## config.mk

```make
export PLATFORM = ihp-sg13g2
export DESIGN_NAME = sdram_arbiter
export DESIGN_NICKNAME = d
export VERILOG_FILES = /design/src/rtl/sdram_arbiter.sv
export SDC_FILE = /design/constraint.sdc
export NUM_CORES = 1
export LEC_CHECK = 0
export BUFFER_PORTS_ARGS = -buffer_cell sg13g2_buf_4
export CORE_UTILIZATION = 45
export DETAILED_ROUTE_END_ITERATION = 12
export PLACE_DENSITY = 0.92
export REMOVE_ABC_BUFFERS = 1
export SLEW_MARGIN = 20
export SYNTH_ARGS = -nofsm -noshare
export SYNTH_HDL_FRONTEND = slang
export SYNTH_SLANG_ARGS = --single-unit
```

## constraint.sdc

```tcl
create_clock -name clk -period 1.35 [get_ports clk]
set_input_delay 0.405 -clock clk [delete_from_list [all_inputs] [get_ports clk]]
set_output_delay 0.405 -clock clk [all_outputs]
set_load 0.02 [all_outputs]
```

## src/rtl/sdram_arbiter.sv

```systemverilog
// sdram_arbiter: shares one SDRAM command/response port between the
// GBA cartridge-bus engine and the USB bridge, one transaction at a time.
//
// Ports:
//   clk, rst                      clock, synchronous active-high reset
//   gba_rd/gba_wr/gba_addr/...    GBA requester (level req, pulse ack)
//   usb_rd/usb_wr/usb_addr/...    USB requester (same protocol)
//   mem_cmd_* / mem_rsp_*         SDRAM controller command/response
//   busy                          arbiter is not idle
//
// Optional: define SDRAM_ARB_FAIR_EN to bound GBA runs to GBA_MAX_RUN
// consecutive grants while USB waits. Default is strict GBA priority.

module sdram_arbiter #(
    parameter int ADDR_W      = 26,
    parameter int DATA_W      = 32,
    parameter int GBA_MAX_RUN = 8
) (
    input  logic              clk,
    input  logic              rst,

    input  logic              gba_rd,
    input  logic              gba_wr,
    input  logic [ADDR_W-1:0] gba_addr,
    input  logic [DATA_W-1:0] gba_wr_data,
    output logic              gba_wr_ready,
    output logic              gba_rd_valid,
    output logic [DATA_W-1:0] gba_rd_data,

    input  logic              usb_rd,
    input  logic              usb_wr,
    input  logic [ADDR_W-1:0] usb_addr,
    input  logic [DATA_W-1:0] usb_wr_data,
    output logic              usb_wr_ready,
    output logic              usb_rd_valid,
    output logic [DATA_W-1:0] usb_rd_data,

    output logic              mem_cmd_valid,
    input  logic              mem_cmd_ready,
    output logic              mem_cmd_we,
    output logic [ADDR_W-1:0] mem_cmd_addr,
    output logic [DATA_W-1:0] mem_cmd_wdata,
    input  logic              mem_rsp_valid,
    input  logic [DATA_W-1:0] mem_rsp_data,

    output logic              busy
);

    typedef enum logic [1:0] {
        IDLE  = 2'd0,
        CMD   = 2'd1,
        RWAIT = 2'd2
    } state_t;

    typedef enum logic [1:0] {
        OWN_NONE = 2'd0,
        OWN_GBA  = 2'd1,
        OWN_USB  = 2'd2
    } owner_t;

    if (GBA_MAX_RUN < 1) begin : g_cfg_chk
        $error("sdram_arbiter: GBA_MAX_RUN must be >= 1");
    end

    state_t            state, state_nxt;
    owner_t            owner, owner_nxt;
    logic              we_nxt;
    logic [ADDR_W-1:0] addr_nxt;
    logic [DATA_W-1:0] wdata_nxt;

    logic gba_req, usb_req;
    logic grant_gba, grant_usb;
    logic wr_ack, rd_ack;

    assign gba_req = gba_rd | gba_wr;
    assign usb_req = usb_rd | usb_wr;

`ifdef SDRAM_ARB_FAIR_EN
    localparam int RUN_W = $clog2(GBA_MAX_RUN + 1);
    localparam logic [RUN_W-1:0] RUN_MAX = RUN_W'(GBA_MAX_RUN);

    logic [RUN_W-1:0] run_cnt, run_cnt_nxt;
    logic             usb_turn;

    // USB takes the slot once GBA has used up its run.
    assign usb_turn  = usb_req && (!gba_req || run_cnt == RUN_MAX);
    assign grant_usb = usb_turn;
    assign grant_gba = gba_req && !usb_turn;

    always_comb begin
        run_cnt_nxt = run_cnt;
        if (state == IDLE) begin
            if (grant_usb) begin
                run_cnt_nxt = '0;
            end else if (grant_gba) begin
                if (!usb_req)
                    run_cnt_nxt = '0;
                else if (run_cnt != RUN_MAX)
                    run_cnt_nxt = run_cnt + RUN_W'(1);
            end
        end
    end

    always_ff @(posedge clk) begin
        if (rst) run_cnt <= '0;
        else     run_cnt <= run_cnt_nxt;
    end
`else
    assign grant_gba = gba_req;
    assign grant_usb = usb_req && !gba_req;
`endif

    always_comb begin
        state_nxt = state;
        owner_nxt = owner;
        we_nxt    = mem_cmd_we;
        addr_nxt  = mem_cmd_addr;
        wdata_nxt = mem_cmd_wdata;
        unique case (state)
            IDLE: begin
                unique case (1'b1)
                    grant_gba: begin
                        state_nxt = CMD;
                        owner_nxt = OWN_GBA;
                        we_nxt    = gba_wr;
                        addr_nxt  = gba_addr;
                        wdata_nxt = gba_wr_data;
                    end
                    grant_usb: begin
                        state_nxt = CMD;
                        owner_nxt = OWN_USB;
                        we_nxt    = usb_wr;
                        addr_nxt  = usb_addr;
                        wdata_nxt = usb_wr_data;
                    end
                    default: ;
                endcase
            end
            CMD: begin
                if (mem_cmd_ready) begin
                    if (mem_cmd_we) begin
                        state_nxt = IDLE;
                        owner_nxt = OWN_NONE;
                    end else begin
                        state_nxt = RWAIT;
                    end
                end
            end
            RWAIT: begin
                if (mem_rsp_valid) begin
                    state_nxt = IDLE;
                    owner_nxt = OWN_NONE;
                end
            end
            default: begin
                state_nxt = IDLE;
                owner_nxt = OWN_NONE;
            end
        endcase
    end

    always_ff @(posedge clk) begin
        if (rst) begin
            state         <= IDLE;
            owner         <= OWN_NONE;
            mem_cmd_we    <= 1'b0;
            mem_cmd_addr  <= '0;
            mem_cmd_wdata <= '0;
        end else begin
            state         <= state_nxt;
            owner         <= owner_nxt;
            mem_cmd_we    <= we_nxt;
            mem_cmd_addr  <= addr_nxt;
            mem_cmd_wdata <= wdata_nxt;
        end
    end

    // Acks are combinational so the owner sees them in the
    // same cycle as the controller handshake.
    assign wr_ack = (state == CMD) && mem_cmd_ready && mem_cmd_we;
    assign rd_ack = (state == RWAIT) && mem_rsp_valid;

    assign mem_cmd_valid = (state == CMD);
    assign busy          = (state != IDLE);

    assign gba_wr_ready = wr_ack && (owner == OWN_GBA);
    assign usb_wr_ready = wr_ack && (owner == OWN_USB);
    assign gba_rd_valid = rd_ack && (owner == OWN_GBA);
    assign usb_rd_valid = rd_ack && (owner == OWN_USB);
    assign gba_rd_data  = gba_rd_valid ? mem_rsp_data : '0;
    assign usb_rd_data  = usb_rd_valid ? mem_rsp_data : '0;

endmodule

```

; After elaboration in Yosys (flattened, before gate mapping)
; Index checks and enable logic that the tools add are counted.
; Widths: inputs -> output; s select.
[op_classes]
n_eq_ne = 9
mux = 14
bitwise = 2
reduce_logical = 16
[ops]
columns = op, count
row1 = $mux 32, 2
row2 = $pmux 32 s2, 1
row3 = $pmux 26 s2, 1
row4 = $mux 2, 6
row5 = $pmux 2 s3, 2
row6 = $logic_and 1x1->1, 8
row7 = $eq 2x1->1 const B, 2
row8 = $eq 2x2->1 const B, 2
row9 = $ne 2x1->1 const B, 2
row10 = $ne 2x2->1 const B, 2
row11 = $pmux 2 s2, 1
row12 = $reduce_and 4->1, 1
row13 = $reduce_bool 2->1, 2
row14 = $ne 3x3->1 const B, 1
row15 = $reduce_and 3->1, 1
row16 = $logic_not 2->1, 1
row17 = $or 1x1->1, 2
row18 = $pmux 1 s2, 1
row19 = $reduce_and 2->1, 1
row20 = $reduce_or 2->1, 1
row21 = $logic_not 1->1, 1
[totals]
regBits = 63
out_inout_bits = 129

; Longest topological paths before layout
; Gate-level depths: netlist (run 1).
[depth]
depth_word = 6
depth_mapped = 8
depth_no_buf = 5

; Worst setup path before layout (run 1)
; OpenSTA, ideal clock, no wires.
[synth_timing]
kind = input to output
from = in mem_rsp_valid
to = out gba_rd_data[22]
arrival_ns = 0.901
required_ns = 0.945
slack_ns = 0.044
cell_stages = 4
n_path_buf = 1
cell_sequence = nand2_1 -> nor2_2 -> buf_8 -> and2_1
[synth_between]
elab_chain_cells = 3
[synth_lines]
columns = item, line_no
row1 = from (decl), 43  ; input logic mem_rsp_valid,
row2 = $logic_and 1x1->1, 181  ; assign rd_ack = (state == RWAIT) && mem_rsp_valid;
row3 = $logic_and 1x1->1, 188  ; assign gba_rd_valid = rd_ack && (owner == OWN_GBA);
row4 = named net gba_rd_valid, 27  ; output logic gba_rd_valid,
row5 = $mux 32, 190  ; assign gba_rd_data = gba_rd_valid ? mem_rsp_data : '0;
row6 = to (decl), 28  ; output logic [DATA_W-1:0] gba_rd_data,
; The timed path passes the listed nets, and every way through them passes these cells.

; Worst setup path in the final report (run 1)
[layout_timing]
from = reg state[1]
to = out gba_rd_data[12]
[layout_between]
elab_chain_cells = 4
[layout_lines]
columns = item, line_no
row1 = from (decl), 65  ; state_t state, state_nxt;
row2 = from (signal assigned), 170  ; state <= state_nxt;
row3 = $eq 2x2->1, 181
row4 = $logic_and 1x1->1, 181
row5 = $logic_and 1x1->1, 188
row6 = $mux 32, 190
; Every way passes these cells.

==> summary.md, run 1 <==
| Metric | Value |
|---|---|
| Routed wire length | 28630 µm |
| Worst Hold Class | in2reg |
| Rows | 32 |
| Crit-path slowest cell | dfrbpq_1 |
| Hold Path Depth | 3 |
| Hold Path Origin | usb_addr[8] |
| ANT nets after route | 0 |
| Proportion of layout cells with a drive suffix above 1 | 0.4870 |
| Status | finished, violations left |
| Area of the multi-input gates | 3117 µm² |
| Post-Place Setup Slack | -0.1577 ns |
| First-pass iteration count of the detailed router | 5 |
| Pin slew with the least headroom to its limit | 0.1866 ns |
| Initial core utilization | 0.4611 |
| Post-synthesis xor/xnor area fraction | 0 |
| GP Congestion | 0.6309 |
| TritonCTS clock tree | built |
| Drt first-iter violations | 334 |
| Vias in the first global route | 4866 |
| Largest net degree at the start of global routing | 17 |
| Area contributors post-synth | dfrbpq_1 45%, a21oi_1 13%, and2_1 8.7% |
| Mapped Avg Cell Area | 15.60 µm² |
| Root buffer cell | buf_4 |
| Post-DP HPWL | 20230 µm |
| First-pass GRT wire length | 39840 µm |
| Vias/cell | 5.784 |
| CP most frequent cell | buf_8 |
| Top cell family by delay on the critical path | simple AND/OR/NAND/NOR gates |
| Critical path class | reg2out |
| Simple-gate area share of the yosys netlist | 0.1854 |
| Max cap viols | 0 |
| Switching power | 1.230 mW |
| Sink Count | 63 |
| Biggest area consumer among synthesized cells | dfrbpq_1 |
| Placed cell area | 11460 µm² |
| CP startpoint kind | flip-flop |
| Complex-gate fraction of the synthesized area | 0.2566 |
| Sequential area share after synthesis | 0.4486 |
| Fillcell total | 474 |
| Register share of total power | 0.519 |
| Hold EP | mem_cmd_addr[8]$_SDFFE_PP0P_ |
| Yosys top cell area share | 0.4486 |
| Syn-to-layout area delta | 88.98% |
| I/O Buffers | 284 |
| CTS clk-pin slew, worst paths | 0.03 ns |
| Setup WS post-layout | -0.3127 ns |
| Final non-filler cell total | 848 |
| TritonCTS buffer count | 17 |
| Clock latency on the worst-skew pair | 0.33 ns |
| Clk_skew | 0.005092 ns |
| Nature of the critical path endpoint | primary output |
| Final Hold Viols | 0 |
| Initial antenna violation count | 0 |
| Clk buf depth | 2 |
| Final net count | 1005 |
| Critical Path RT | 0.95 ns |
| Yosys reg bits | 63 |
| FF+latch area | 3086 µm² |
| CP Buf/Inv Count | 3 |
| Combinational cell fraction of total power | 0.221 |
| Max-fanout violation count | 1 |
| Io pins | 285 |
| Int Pwr | 4.285 mW |
| Worst r2r path cells | 7 |
| Fmax | 601.4 MHz |
| Multiplexer share of the synthesized area | 0 |
| DRC | 0 |
| Crit share post-route | 1.232 |
| Setup violations, final | 68 |
| Crit path DAT | 1.26 ns |
| VDD IR max | 9.476 mV |
| Die X | 158.7 µm |
| Die area | 25170 µm² |
| Tmin final | 1.663 ns |
| CTS H-Tree Depth | 4 |
| Yosys cell types | 25 |
| Max FO, Critical Path | 8 |
| Core area | 14920 µm² |
| Pleak | 303.6 nW |
| Main combinational cell family by area after synthesis | compound AO/OA/AOI/OAI gates |
| Routed vias | 4905 |
| Syn Std Cell Area | 6880 µm² |
| Tap Cells | 0 |
| Reg-to-Reg End | mem_cmd_wdata[22]$_SDFFE_PP0P_ |
| Inst Count DP | 822 |
| Setup_tns | -17.72 ns |
| Failing checks | fanout limit, setup timing |
| Grt total ovfl | 0 |
| Max_slew headroom | 0.9256 |
| Final Max Tran Viols | 0 |
| Slowest stage delay, CP | 0.19 ns |
| RSZ-0062 raised after global routing | yes |
| Fin area | 13000 µm² |
| RR Startpoint | state[0]$_SDFFE_PP0P_ |
| Util after Layout | 0.8714 |
| Net Sw Frac | 0.2230 |
| GRT Resource Usage Total | 0.1427 |
| DR WL/cell | 33.76 µm |
| YS warnings | 1 |
| Die H | 158.7 µm |
| R2r setup slk | 0.14 ns |
| Worst-path cell chain | nor2b_2 > nand2_2 > nor2_2 > buf_8 > buf_8 > and2_1 > buf_8 |
| PwrDens | 424.2 nW/µm² |
| Clk pwr share | 0.260 |
| Post-Syn Instances | 441 |
| Ant diodes | 0 |
[layout by cell type (no fill, tap or decap), drive strengths merged]
master / count
a21o: 3
a21oi: 116
a22oi: 2
and2: 66
buf: 385
dfrbpq: 63
inv: 4
nand2: 61
nand2b: 3
nand3b: 1
nor2: 7
nor2b: 5
nor3: 6
nor4: 1
o21ai: 60
or2: 2
tiehi: 63
[worst reg2reg max path, delay by kind of cell, from the launching register on]
kind,cells,stage delay [ns]
compound gates,3,0.36
buf+inv,3,0.37
flops,1,0.19
simple gates,1,0.17
[power by group through the flow]
stage / Combinational [mW] / Sequential (mW) / Clock, mW
finish: 1.22 / 2.86 / 1.44
global route: 1.30 / 2.87 / 1.54
CTS: 1.17 / 2.86 / 1.44
detailed placement: 1.14 / 2.88 / 0
global placement: 1.12 / 2.87 / 0
floorplan: 0.331 / 2.97 / 0
[per-layer routing]
layer / GRT usage / wire length (µm) / up-vias
Metal1: - / - / 2303
Metal2: 0.3620 / 14420 / 2360
Metal3: 0.2235 / 12870 / 230
Metal4: 0.001783 / 1250 / 12
Metal5: 0 / 96 / -
[through the flow]
step | hold slack, ns | power [mW]
2_1_floorplan | 0.2564 | 3.297
3_3_place_gp | 0.3199 | 3.983
3_5_place_dp | 0.3253 | 4.018
4_1_cts | 0.2282 | 5.475
5_1_grt | 0.2197 | 5.711
6_report | 0.2435 | 5.515
[Yosys cell counts]
master and n:
and2_1 66, nand2b_1 3, nor2_1 4, inv_2 1, buf_8 15, a21oi_2 20, tiehi 1, nand3b_1 1
or2_1 2, buf_1 8, nor3_1 6, nand2_2 1, a21oi_1 96, o21ai_1 60, inv_1 2, a21o_1 3
buf_4 8, a22oi_1 2, nor2_2 3, nand2_1 60, nor2b_1 5, buf_16 3, buf_2 7, dfrbpq_1 63
nor4_1 1
[registers in the layout (all words and copies together) (netlist names)]
register	flops
mem_cmd_addr	26
mem_cmd_wdata	32
mem_cmd_we	1
owner	2
state	2
[worst max path at each step]
stage / startpoint / to / cells past startpoint
floorplan: usb_rd / mem_cmd_wdata[4]$_SDFFE_PP0P_ / 3
global placement: mem_rsp_valid / gba_rd_data[15] / 6
detailed placement: mem_rsp_valid / gba_rd_data[10] / 6
CTS: state[1]$_SDFFE_PP0P_ / usb_rd_data[7] / 7
global route: state[1]$_SDFFE_PP0P_ / gba_rd_data[12] / 7
finish: state[1]$_SDFFE_PP0P_ / gba_rd_data[12] / 7
[what timing repair did]
action	CTS	global route
resized for setup	84	55
gates cloned	0	0
setup endpoints to repair	68	101
hold buffers	0	0
pin swaps	58	13
setup buffers	3	7
[logic make-up after synthesis]
family,count (synthesis)
simple gates,152
buf+inv,44
compound gates,181
flops,63
other cells,1
[cell type report]
class                           count  share of cell area
Clock buffer                       17             0.03014
Clock inverter                      1           0.0004186
Inverter                            3            0.001814
Multi-Input combinational cell    333              0.2397
Sequential cell                    63              0.2374
Tie cell                           63             0.03517
Timing Repair Buffer              368              0.4553
No activity file was read; power rests on OpenSTA's default activity.
==> inputs of run 2 (changes only) <==
--- a/config.mk
+++ b/config.mk
@@ -7,6 +7,7 @@
 export LEC_CHECK = 0
 export BUFFER_PORTS_ARGS = -buffer_cell sg13g2_buf_4
 export CORE_UTILIZATION = 45
+export CTS_BUF_LIST = sg13g2_buf_8
 export DETAILED_ROUTE_END_ITERATION = 12
 export PLACE_DENSITY = 0.92
 export REMOVE_ABC_BUFFERS = 1
==> summary.md, run 2 (synthesized netlist as in run 1, its figures left out) <==
| Metric | Value |
|---|---|
| Failing checks | fanout limit, setup timing |
| Die H | 158.7 µm |
| Pin slew with the least headroom to its limit | 0.1665 ns |
| Routed vias | 4788 |
| Worst r2r path cells | 7 |
| Worst Hold Class | reg2reg |
| First-pass GRT wire length | 39900 µm |
| Reg-to-Reg End | mem_cmd_wdata[29]$_SDFFE_PP0P_ |
| Hold Path Depth | 2 |
| DRC | 0 |
| Vias in the first global route | 4883 |
| Final non-filler cell total | 846 |
| Setup_tns | -10.56 ns |
| GRT Resource Usage Total | 0.1424 |
| Final net count | 1003 |
| Syn-to-layout area delta | 87.24% |
| Largest net degree at the start of global routing | 17 |
| Commonest non-fill, non-tap cell in the layout | buf_4 |
| Pleak | 306.1 nW |
| Min Hold Slack | 0.3286 ns |
| TritonCTS buffer count | 17 |
| Biggest regs | mem_cmd_wdata (32), mem_cmd_addr (26) |
| Placed cell area | 11460 µm² |
| Drt first-iter violations | 396 |
| Clk buf depth | 2 |
| Setup WS post-layout | -0.1931 ns |
| Most frequent cells in the layout | 226 x buf_4, 102 x buf_8, 95 x a21oi_1, 63 x dfrbpq_1, 63 x tiehi |
| Inst Count DP | 822 |
| CP startpoint kind | flip-flop |
| Nature of the critical path endpoint | primary output |
| Max-fanout violation count | 1 |
| Util after Layout | 0.8633 |
| Root buffer cell | buf_8 |
| Max_slew headroom | 0.9336 |
| Core area | 14920 µm² |
| CTS clk-pin slew, worst paths | 0.03 ns |
| Final Max Tran Viols | 0 |
| Max FFs per register | 32 |
| DR WL/cell | 32.53 µm |
| Routed wire length | 27520 µm |
| Die area | 25170 µm² |
| Tmin final | 1.543 ns |
| Setup violations, final | 67 |
| R2r setup slk | 0.16 ns |
| Initial antenna violation count | 0 |
| Sink Count | 63 |
| Ant diodes | 0 |
| Rows | 32 |
| Status | finished, violations left |
| Clk_skew | 0.005260 ns |
| Grt total ovfl | 0 |
| Proportion of layout cells with a drive suffix above 1 | 0.4823 |
| Hold_buf cts | 0 |
| VDD IR max | 10.35 mV |
| Crit share post-route | 1.143 |
| Post-Place Setup Slack | -0.1577 ns |
| Die X | 158.7 µm |
| Hold EP | mem_cmd_addr[25]$_SDFFE_PP0P_ |
| Initial core utilization | 0.4611 |
| CTS H-Tree Depth | 4 |
| Vias/cell | 5.660 |
| RSZ-0062 raised after global routing | yes |
| I/O Buffers | 284 |
| Max cap viols | 0 |
| Crit path DAT | 1.14 ns |
| Post-DP HPWL | 20230 µm |
| PwrDens | 428.7 nW/µm² |
| Fin area | 12880 µm² |
| Critical Path RT | 0.95 ns |
| RR Startpoint | state[0]$_SDFFE_PP0P_ |
| Max FO, Critical Path | 8 |
| TritonCTS clock tree | built |
| Critical path class | reg2out |
| Io pins | 285 |
| ANT nets after route | 0 |
| GP Congestion | 0.6309 |
| Clock latency on the worst-skew pair | 0.22 ns |
| Final Hold Viols | 0 |
| Fmax | 648.0 MHz |
| First-pass iteration count of the detailed router | 5 |
| Tot Pwr | 5.522 mW |
| Tap Cells | 0 |
| Biggest register | mem_cmd_wdata |
| Hold Path Origin | mem_cmd_addr[25]$_SDFFE_PP0P_ |
-- run 2: cell type report --
| type | instances | area (µm²) |
|---|---|---|
| repair buffers | 366 | 5801 |
| flip-flops and latches | 63 | 3086 |
| inverters | 3 | 18.14 |
| tie cells | 63 | 457.2 |
| clock inverters | 1 | 5.443 |
| fillers | 487 | 2039 |
| multi-input cells | 333 | 3114 |
| clock buffers | 17 | 401.0 |
-- run 2: what timing repair did --
| action | in CTS | in global routing |
|---|---|---|
| setup endpoints to repair | 66 | 100 |
| pin swaps | 58 | 8 |
| endpoints found under the hold margin | 0 | 0 |
| resized for setup | 83 | 45 |
| setup buffers | 2 | 6 |
-- run 2: critical path, cell delays in order (launching register included) --
cell and delay [ns]:
dfrbpq_1 0.19, nor2b_2 0.14, nand2_2 0.09, nor2_2 0.08, buf_8 0.12, buf_16 0.08
and2_1 0.11, buf_8 0.09
-- run 2: how the worst max path moves through the flow --
stage / startpoint / endpoint / slack (ns) / cells past startpoint
final: state[1]$_SDFFE_PP0P_ / gba_rd_data[7] / -0.19 / 7
after detailed placement: mem_rsp_valid / gba_rd_data[10] / -0.16 / 6
after global routing: state[1]$_SDFFE_PP0P_ / gba_rd_data[7] / -0.27 / 7
after CTS: state[1]$_SDFFE_PP0P_ / usb_rd_data[7] / -0.10 / 7
after global placement: mem_rsp_valid / gba_rd_data[15] / -0.12 / 6
after floorplan: usb_rd / mem_cmd_wdata[4]$_SDFFE_PP0P_ / -0.77 / 3
-- run 2: per-layer routing --
layer   GRT usage  wire, µm
Metal5          0        18
Metal4   0.001783      1003
Metal2     0.3570     13790
Metal3     0.2264     12710
-- run 2: where the power goes --
group,internal [mW],switching (mW),total (mW)
clock,0.915,0.529,1.44
combinational,0.617,0.598,1.22
sequential,2.78,0.0840,2.86
==> inputs of run 3 (changes only) <==
--- a/config.mk
+++ b/config.mk
@@ -6,10 +6,10 @@
 export NUM_CORES = 1
 export LEC_CHECK = 0
 export BUFFER_PORTS_ARGS = -buffer_cell sg13g2_buf_4
-export CORE_UTILIZATION = 45
+export CORE_UTILIZATION = 41
 export CTS_BUF_LIST = sg13g2_buf_8
 export DETAILED_ROUTE_END_ITERATION = 12
-export PLACE_DENSITY = 0.92
+export PLACE_DENSITY = 0.89
 export REMOVE_ABC_BUFFERS = 1
 export SLEW_MARGIN = 20
 export SYNTH_ARGS = -nofsm -noshare
==> constraint.sdc (replaced) <==
create_clock -name clk -period 1.3 [get_ports clk]
set_input_delay 0.39 -clock clk [delete_from_list [all_inputs] [get_ports clk]]
set_output_delay 0.39 -clock clk [all_outputs]
set_load 0.02 [all_outputs]
==> summary.md, run 3 (synthesized netlist as in run 1, its figures left out) <==
| Metric | Value |
|---|---|
| Status | finished, violations left |
| Failing checks | fanout limit, setup timing |
| DRC | 0 |
| Tot Pwr | 5.756 mW |
| Hold Path Origin | mem_cmd_addr[5]$_SDFFE_PP0P_ |
| Post-DP HPWL | 20740 µm |
| Biggest regs | mem_cmd_wdata (32), mem_cmd_addr (26) |
| Die H | 164.5 µm |
| Util after Layout | 0.8155 |
| Inst Count DP | 828 |
| Hold EP | mem_cmd_addr[5]$_SDFFE_PP0P_ |
| Setup violations, final | 71 |
| Max cap viols | 0 |
| CTS H-Tree Depth | 4 |
| Largest net degree at the start of global routing | 17 |
| Clk buf depth | 2 |
| GRT Resource Usage Total | 0.1275 |
| First-pass GRT wire length | 37710 µm |
| Setup WS post-layout | -0.2897 ns |
| DR WL/cell | 32.11 µm |
| Max_slew headroom | 0.9318 |
| Tap Cells | 0 |
| Post-Place Setup Slack | -0.1403 ns |
| Final Max Tran Viols | 0 |
| I/O Buffers | 284 |
| PwrDens | 438.2 nW/µm² |
| Critical Path RT | 0.91 ns |
| Worst r2r path cells | 8 |
| Wl on Metal2 | 13530 µm |
| Clk_skew | 0.004191 ns |
| RR Startpoint | state[0]$_SDFFE_PP0P_ |
| Pleak | 373.6 nW |
| Drt first-iter violations | 205 |
| Initial antenna violation count | 0 |
| Critical path class | reg2out |
| Rows | 33 |
| Proportion of layout cells with a drive suffix above 1 | 0.4818 |
| Die area | 27070 µm² |
| Routed vias | 4723 |
| CP startpoint kind | flip-flop |
| Clock latency on the worst-skew pair | 0.22 ns |
| Placed cell area | 11650 µm² |
| Crit path DAT | 1.20 ns |
| Final Hold Viols | 0 |
| Hold Path Depth | 2 |
| Nature of the critical path endpoint | primary output |
| Most frequent cells in the layout | 226 x buf_4, 103 x buf_8, 95 x a21oi_1, 63 x dfrbpq_1, 63 x tiehi |
| Grt total ovfl | 0 |
| Die X | 164.5 µm |
| WL Metal4 | 1036 µm |
| Ant diodes | 0 |
| Final non-filler cell total | 853 |
| Fmax | 629.0 MHz |
| Final net count | 1010 |
| Vias in the first global route | 4887 |
| Max-fanout violation count | 1 |
| TritonCTS buffer count | 17 |
| Max FFs per register | 32 |
| Biggest register | mem_cmd_wdata |
| First-pass iteration count of the detailed router | 5 |
| WL Metal3 | 12820 µm |
| CTS clk-pin slew, worst paths | 0.03 ns |
| Tmin final | 1.590 ns |
| RSZ-0062 raised after global routing | yes |
| GP Congestion | 0.6241 |
| Reg-to-Reg End | mem_cmd_wdata[29]$_SDFFE_PP0P_ |
| Io pins | 285 |
| Worst Hold Class | reg2reg |
| TritonCTS clock tree | built |
| Core area | 16110 µm² |
| Setup_tns | -14.91 ns |
| Crit share post-route | 1.223 |
| Syn-to-layout area delta | 90.90% |
| ANT nets after route | 0 |
| Min Hold Slack | 0.3362 ns |
| Max FO, Critical Path | 5 |
| VDD IR max | 15.26 mV |
| R2r setup slk | -0.01 ns |
| Initial core utilization | 0.4272 |
| Root buffer cell | buf_8 |
| Commonest non-fill, non-tap cell in the layout | buf_4 |
| Vias/cell | 5.537 |
| DR top layer | Metal4 |
| Fin area | 13130 µm² |
| Sink Count | 63 |
| Pin slew with the least headroom to its limit | 0.1711 ns |
| Routed wire length | 27390 µm |
-- run 3: cell count changes in the layout (fill, tap and decap cells not counted), sizes merged --
cell  previous run  this run
buf            383       390
-- run 3: area by class of cell --
class | instances | area [µm²]
fill | 552 | 2972
sequential | 63 | 3086
multi-input combinational | 333 | 3108
timing repair buffer | 373 | 6058
tie | 63 | 457.2
clock buffer | 17 | 401.0
clock inverter | 1 | 5.443
inverter | 3 | 18.14
-- run 3: worst max-delay path by stage --
stage / from / end / slack (ns)
finish: state[1]$_SDFFE_PP0P_ / gba_rd_data[19] / -0.29
global route: state[1]$_SDFFE_PP0P_ / gba_rd_data[19] / -0.35
CTS: state[1]$_SDFFE_PP0P_ / gba_rd_data[13] / -0.18
detailed placement: mem_rsp_valid / usb_rd_data[5] / -0.14
global placement: mem_rsp_valid / gba_rd_data[24] / -0.11
floorplan: usb_rd / mem_cmd_wdata[4]$_SDFFE_PP0P_ / -0.81
-- run 3: where the power goes --
part	internal, mW	switching [mW]
clock network	0.951	0.566
logic	0.657	0.611
registers	2.88	0.0864
-- run 3: metal layers --
metal,vias to the layer above,track usage
Metal5,-,0
Metal3,139,0.2046
Metal4,0,0.0003380
Metal1,2311,-
Metal2,2273,0.3167
-- run 3: what timing repair did --
item	in CTS	in global routing
hold buffers	0	0
pin swaps	52	22
resized for setup	73	56
setup buffers	2	5
setup endpoints to repair	66	93
-- run 3: worst max-delay path, cell delays in order (launching register included) --
cell      delay [ns]
dfrbpq_1        0.19
nor2b_2         0.13
nand2_2         0.09
nor2_2          0.14
buf_8           0.13
buf_8           0.07
and2_1          0.12
buf_8           0.10
